## src/rtl/mm_seq_pkg.sv

```systemverilog
// mm_seq_pkg: shared step-code width, "no step" code and sequencer state type
package mm_seq_pkg;
  localparam int STEP_W = 4;
  localparam logic [STEP_W-1:0] STEP_NONE = 4'd0;
  typedef enum logic [1:0] {IDLE, RUN, HOLD, DONE} seq_state_e;
endpackage

```

## src/rtl/mm_step_sequencer.sv

```systemverilog
// mm_step_sequencer: step/pass sequencer for the matmul datapath; ports clk, rst_n(async low), start, stall, abort -> step_code, iter_idx, busy, done; MM_SEQ_SINGLE_STEP_EN adds dbg_mode, dbg_step
module mm_step_sequencer
  import mm_seq_pkg::*;
#(
  parameter int NUM_STEPS = 15,
  parameter int NUM_ITERS = 4,
  parameter int ITER_W = 8
) (
  input  logic              clk,
  input  logic              rst_n,
  input  logic              start,
  input  logic              stall,
  input  logic              abort,
`ifdef MM_SEQ_SINGLE_STEP_EN
  input  logic              dbg_mode,
  input  logic              dbg_step,
`endif
  output logic [STEP_W-1:0] step_code,
  output logic [ITER_W-1:0] iter_idx,
  output logic              busy,
  output logic              done
);
  seq_state_e state, state_n;
  logic [STEP_W-1:0] step_q, step_n;
  logic [ITER_W-1:0] iter_n;
  logic hold_req, last_step, last_iter;
`ifdef MM_SEQ_SINGLE_STEP_EN
  assign hold_req = stall | (dbg_mode & ~dbg_step);
`else
  assign hold_req = stall;
`endif
  assign last_step = step_q == STEP_W'(NUM_STEPS);
  assign last_iter = iter_idx == ITER_W'(NUM_ITERS - 1);
  always_comb begin
    state_n = state;
    step_n = step_q;
    iter_n = iter_idx;
    case (state)
      IDLE: if (start) begin
        state_n = RUN;
        step_n = 4'd1;
        iter_n = '0;
      end
      RUN: begin
        step_n = last_step ? 4'd1 : step_q + 4'd1;
        iter_n = last_step ? (last_iter ? '0 : iter_idx + ITER_W'(1)) : iter_idx;
        state_n = (last_step && last_iter) ? DONE : hold_req ? HOLD : RUN;
      end
      HOLD: state_n = hold_req ? HOLD : RUN;
      DONE: state_n = IDLE;
      default: state_n = IDLE;
    endcase
    if (abort) begin
      state_n = IDLE;
      step_n = 4'd1;
      iter_n = '0;
    end
  end
  always_ff @(posedge clk or negedge rst_n)
    if (!rst_n) begin
      state <= IDLE;
      step_q <= 4'd1;
      step_code <= STEP_NONE;
      iter_idx <= '0;
      busy <= 1'b0;
      done <= 1'b0;
    end else begin
      state <= state_n;
      step_q <= step_n;
      step_code <= (state_n == RUN) ? step_n : STEP_NONE;
      iter_idx <= iter_n;
      busy <= (state_n == RUN) || (state_n == HOLD);
      done <= state_n == DONE;
    end
endmodule
```

## config.mk

```make
export PLATFORM = asap7
export DESIGN_NAME = mm_step_sequencer
export DESIGN_NICKNAME = d
export VERILOG_FILES = /design/src/rtl/mm_seq_pkg.sv /design/src/rtl/mm_step_sequencer.sv
export SDC_FILE = /design/constraint.sdc
export NUM_CORES = 1
export LEC_CHECK = 0
export ABC_AREA = 0
export BUFFER_PORTS_ARGS = -buffer_cell BUFx3_ASAP7_75t_R
export CAP_MARGIN = 25
export CORE_UTILIZATION = 56
export CORNER = TC
export DETAILED_ROUTE_END_ITERATION = 8
export GPL_TIMING_DRIVEN = 0
export PLACE_DENSITY = 0.8
export SLEW_MARGIN = 15
export SYNTH_ARGS = -nofsm -noshare
export SYNTH_HDL_FRONTEND = slang
export SYNTH_SLANG_ARGS = --single-unit
```

## constraint.sdc

```tcl
# times in ps, capacitances in fF
create_clock -name clk -period 300 [get_ports clk]
set_input_delay 15 -clock clk [delete_from_list [all_inputs] [get_ports clk]]
set_output_delay 15 -clock clk [all_outputs]
set_load 2 [all_outputs]
```

## Word-level counts from Yosys, hierarchy flattened

Index checks and enable logic that the tools add are counted.

- Register bits: 20
- Bits in latches: 0
- Bits in writable memories: 0
- ROM bits: 0
- Output and inout port bits: 14
- Word-level logic and storage cells: 38
- Memories kept: 0

- Add/sub/neg operators: 2
- Multipliers: 0
- Div/mod/pow operators: 0
- Order comparisons: 0
- Equal/unequal tests: 10
- Shift-type cells: 0
- Mux-type cells: 15
- Bitwise operators: 0
- Reduce and logical (&&, ||, !) cells: 5

Operators by type and width:

| kind | number |
|---|---|
| 8-bit two-way mux | 4 |
| 4-bit two-way mux | 4 |
| 8-bit one-hot mux with 2 select lines | 1 |
| 8-bit by 1-bit adder with 8-bit output (second input constant) | 1 |
| 2-bit == test (second input constant) | 4 |
| 8-bit by 2-bit == test with 1-bit output (second input constant) | 1 |
| 2-bit two-way mux | 4 |
| 2-bit one-hot mux with 4 select lines | 1 |
| 4-bit one-hot mux with 2 select lines | 1 |
| 3-bit inequality test (second input constant) | 2 |
| 4-bit by 1-bit adder with 4-bit output (second input constant) | 1 |
| 2-bit by 1-bit == test with 1-bit output (second input constant) | 2 |
| 4-bit == test (second input constant) | 1 |
| 3-bit AND reduction | 1 |
| 3-bit nonzero test | 1 |
| 2-bit zero test | 1 |
| 1-bit logical AND | 1 |
| 1-bit logical OR | 1 |

## Longest topological paths before layout

- Word-level depth: 7
- Mapped depth: 8
- Gate-level depth less buffers: 5

## Worst setup path before layout

No wires, ideal clock.

- Path type: register -> register
- Start point: register step_q[1]
- End point: register iter_idx[1]
- Library setup time: 28.6 ps
- Data arrival time: 253.9 ps
- Slack: 17.6 ps
- Cell stages (with the launch flop): 7
- Path buffers: 1
- Cell sequence: DFFASRHQNx1 > OR4x1 > OR3x1 > BUFx6f > AND2x4 > OR5x1 > OAI21x1

- Cells in the longest elaborated chain, start to end: 3

Ends and longest elaborated chain:

| item | RTL line | text |
|---|---|---|
| start: declaration | mm_step_sequencer.sv:24 | `logic [STEP_W-1:0] step_q, step_n;` |
| start signal: assignment | mm_step_sequencer.sv:69 | `step_q <= step_n;` |
| 4-bit == test | mm_step_sequencer.sv:32 | `assign last_step = step_q == STEP_W'(NUM_STEPS);` |
| 3-bit inequality test (no source line) | -- |  |
| 3-bit AND reduction (no source line) | -- |  |
| end signal: assignment | mm_step_sequencer.sv:71 | `iter_idx <= iter_n;` |
| end: declaration | mm_step_sequencer.sv:19 | `output logic [ITER_W-1:0] iter_idx,` |

Every way passes these cells.
A chain may end at the register's enable or synchronous reset.

## Worst setup path in the final report

- Start point: register step_q[0]
- End point: register iter_idx[1]

Same word-level chain as after synthesis.

==> results.sh <==
export IMPL_ys_seq_area_frac=0.470
export IMPL_die_h_um=7.37
export IMPL_start_kind="flip-flop"
export IMPL_crit_chain="OR4x1 > OR3x1 > BUFx6f > AND2x4 > OR5x1 > OAI21x1"
export IMPL_wl_m4_um=22
export IMPL_fin_nets=172
export IMPL_syn_cell_area_um2=16.1
export IMPL_core_area_um2=27.1
export IMPL_grt_max_degree=21
export IMPL_synthDistinctLibCells=26
export IMPL_dr_pass1_iters=2
export IMPL_wl_per_cell_um=1.26
export IMPL_arrival_ps=320
export IMPL_ant_nets=0
export IMPL_cts_clk_slew_worst_paths_ps=34
export IMPL_gr_total_overflow=0
export IMPL_worst_pin_slew_ps=84.7
export IMPL_synth_most_common_cell="INVx1"
export IMPL_maxCapViolations=0
export IMPL_fin_crit_ps=292
export IMPL_power_density_nw_per_um2=6240
export IMPL_start_util=0.594
export IMPL_gr_usage_all_layers=0.0639
export IMPL_required_ps=328
export IMPL_critPathBufInv=1
export IMPL_clock_latency_ps=47
export IMPL_yosys_warnings=1
export IMPL_worstSetupPathType="flip-flop to flip-flop"
export IMPL_drive_above_1_share=0.349
export IMPL_synthFlopType="DFFASRHQNx1"
export IMPL_vias=1147
export IMPL_tritoncts="done"
export IMPL_slew_headroom=0.735
export IMPL_final_core_util=0.758
export IMPL_grt_pass1_vias=1009
export IMPL_critPathMaxFanout=9
export IMPL_cts_num_sinks=20
export IMPL_area_growth_pct=27.6
export IMPL_dp_hpwl_um=201
export IMPL_finClkSkew_ps=4.03
export IMPL_cts_root_buf="BUFx2"
export IMPL_rsz0062_at_grt="no"
export IMPL_status="completed"
export IMPL_synth_top_cells_by_area="DFFASRHQNx1 (47%), INVx1 (6.0%), OA21x2 (5.1%)"
export IMPL_ys_top_cells_by_count="INVx1 (22), DFFASRHQNx1 (20), AND2x2 (9)"
export IMPL_p_leak_uw=0.0163
export IMPL_drcViolationCount=0
export IMPL_crit_slowest_cell="DFFASRHQNx1"
export IMPL_peakVddDrop_uv=3160
export IMPL_drt_total_wl_um=257
export IMPL_routabilityCongestion=0.506
export IMPL_grt_pass1_wl_um=422
export IMPL_setup_tns_ps=0
export IMPL_fin_area_um2=20.6
export IMPL_ys_seq_elements=20
export IMPL_synth_avg_cell_area_um2=0.137
export IMPL_cts_buffers=3
export IMPL_die_area_um2=54.3
export IMPL_rows=19
export IMPL_setup_worst_path_end_class="flip-flop"
export IMPL_vias_per_cell=5.62
export IMPL_yosysTopAreaCell="DFFASRHQNx1"
export IMPL_syn_instance_count=118
export IMPL_ioPinCount=19
export IMPL_clk_path_buf_depth=2
export IMPL_drv_slew=0
export IMPL_wl_m2_um=99
export IMPL_fin_crit_sh=0.973
export IMPL_place_port_buffers=18
export IMPL_critPathTopFamily="simple AND/OR/NAND/NOR gates"
export IMPL_yosys_area_top_type_share=0.470
export IMPL_drtIter0Drc=9
export IMPL_htreeDepth=1
export IMPL_fmax_mhz=3420
export IMPL_placed_area_um2=19.6
export IMPL_antennaDiodeCount=0
export IMPL_async_reset_ff_frac=1.00
export IMPL_crit_path_max_incr_delay_ps=80
export IMPL_route_m3_wl_um=122
export IMPL_finalHoldViolCount=0
export IMPL_min_path_type="input port to asynchronous set/reset pin"
export IMPL_die_x_um=7.37
export IMPL_setup_violations=0
-- metrics by stage --
stage / hold WS (ps) / std cells / power, µW / setup WS [ps]
after floorplan: -11.7 / 137 / 75.6 / 17.6
after global placement: 20.8 / 193 / 82.2 / 8.95
after detailed placement: 21.4 / 193 / 82.7 / 7.66
after CTS: 1.61 / 202 / 129 / 6.65
after global routing: 1.18 / 204 / 133 / 1.35
final: 2.06 / 204 / 128 / 7.96
-- report_power, final --
part / total, µW / switching, µW / internal [µW]
Sequential: 51.4 / 1.69 / 49.7
Clock: 45.2 / 23.7 / 21.5
Combinational: 31.7 / 16.7 / 15.0
Total: 128 / 42.1 / 86.2
-- repair_timing --
action | in CTS | in global routing
hold buffers | 5 | 0
endpoints found under the hold margin | 24 | 0
setup buffers | 0 | 2
setup endpoints to repair | 0 | 1
resized for setup | 0 | 0
-- layout by cell type (no fill, tap or decap) --
cell,count
AO32x1,2
TIEHIx1,20
AND2x4,1
AO21x1,5
AND2x2,9
OR4x2,1
NOR2x1,6
NAND3x1,1
OAI21x1,6
NAND2x1,5
BUFx3,22
BUFx8,2
OA21x2,8
OR5x1,2
AOI21x1,3
DFFASRHQNx1,20
AO21x2,1
INVx1,22
BUFx6f,1
OR2x2,2
AND3x1,7
NOR3x1,1
XNOR2x2,1
OR4x1,3
OR3x1,5
BUFx2,10
-- layer usage --
metal,share of wire,track usage
M2,0.39,0.139
M5,0.047,0.0288
M7,0,0
M3,0.47,0.123
M6,0,0
M4,0.086,0.0233
-- path summary, 6_finish.rpt --
check / cells past startpoint / slack [ps] / start / to
max: 6 / 8 / step_q[0] / iter_idx[1]
min: 3 / 2 / rst_n / iter_idx[4]
max reg2reg: 6 / 8 / step_q[0] / iter_idx[1]
min reg2reg: 1 / 63 / iter_idx[1] / iter_idx[1]
max in group asynchronous: 3 / 249 / rst_n / step_q[0]
min in group clk: 3 / 8 / start / busy
-- area by class of cell --
class	instances	area [µm²]
sequential	20	7.58
buffer	6	0.642
tie	20	0.875
clock buffer	4	0.394
multi-input combinational	69	6.90
fill	155	6.58
timing repair buffer	25	2.11
inverter	22	0.962
tap	38	1.11
-- logic make-up (layout without fill, tap and decap cells) --
family                 Yosys count  after routing  share of synthesized area
buffers and inverters           28             57                     0.0995
flip-flops                      20             20                      0.470
other                            1             20                    0.00271
AO/OA/AOI/OAI                   25             25                      0.164
XOR/XNOR                         1              1                    0.00995
AND/OR/NAND/NOR                 43             43                      0.254
-- flip-flops by register name (all words and copies together), names as in the netlist --
register   flops
busy           1
iter_idx       8
state          2
step_code      4
step_q         4
done           1
-- worst reg2reg max path: cells and delay by family, from the launching register on --
kind | cells | stage delay [ps]
compound gates | 1 | 11
flops | 1 | 80
buf+inv | 1 | 22
simple gates | 4 | 161
No activity file was read; power rests on OpenSTA's default activity.
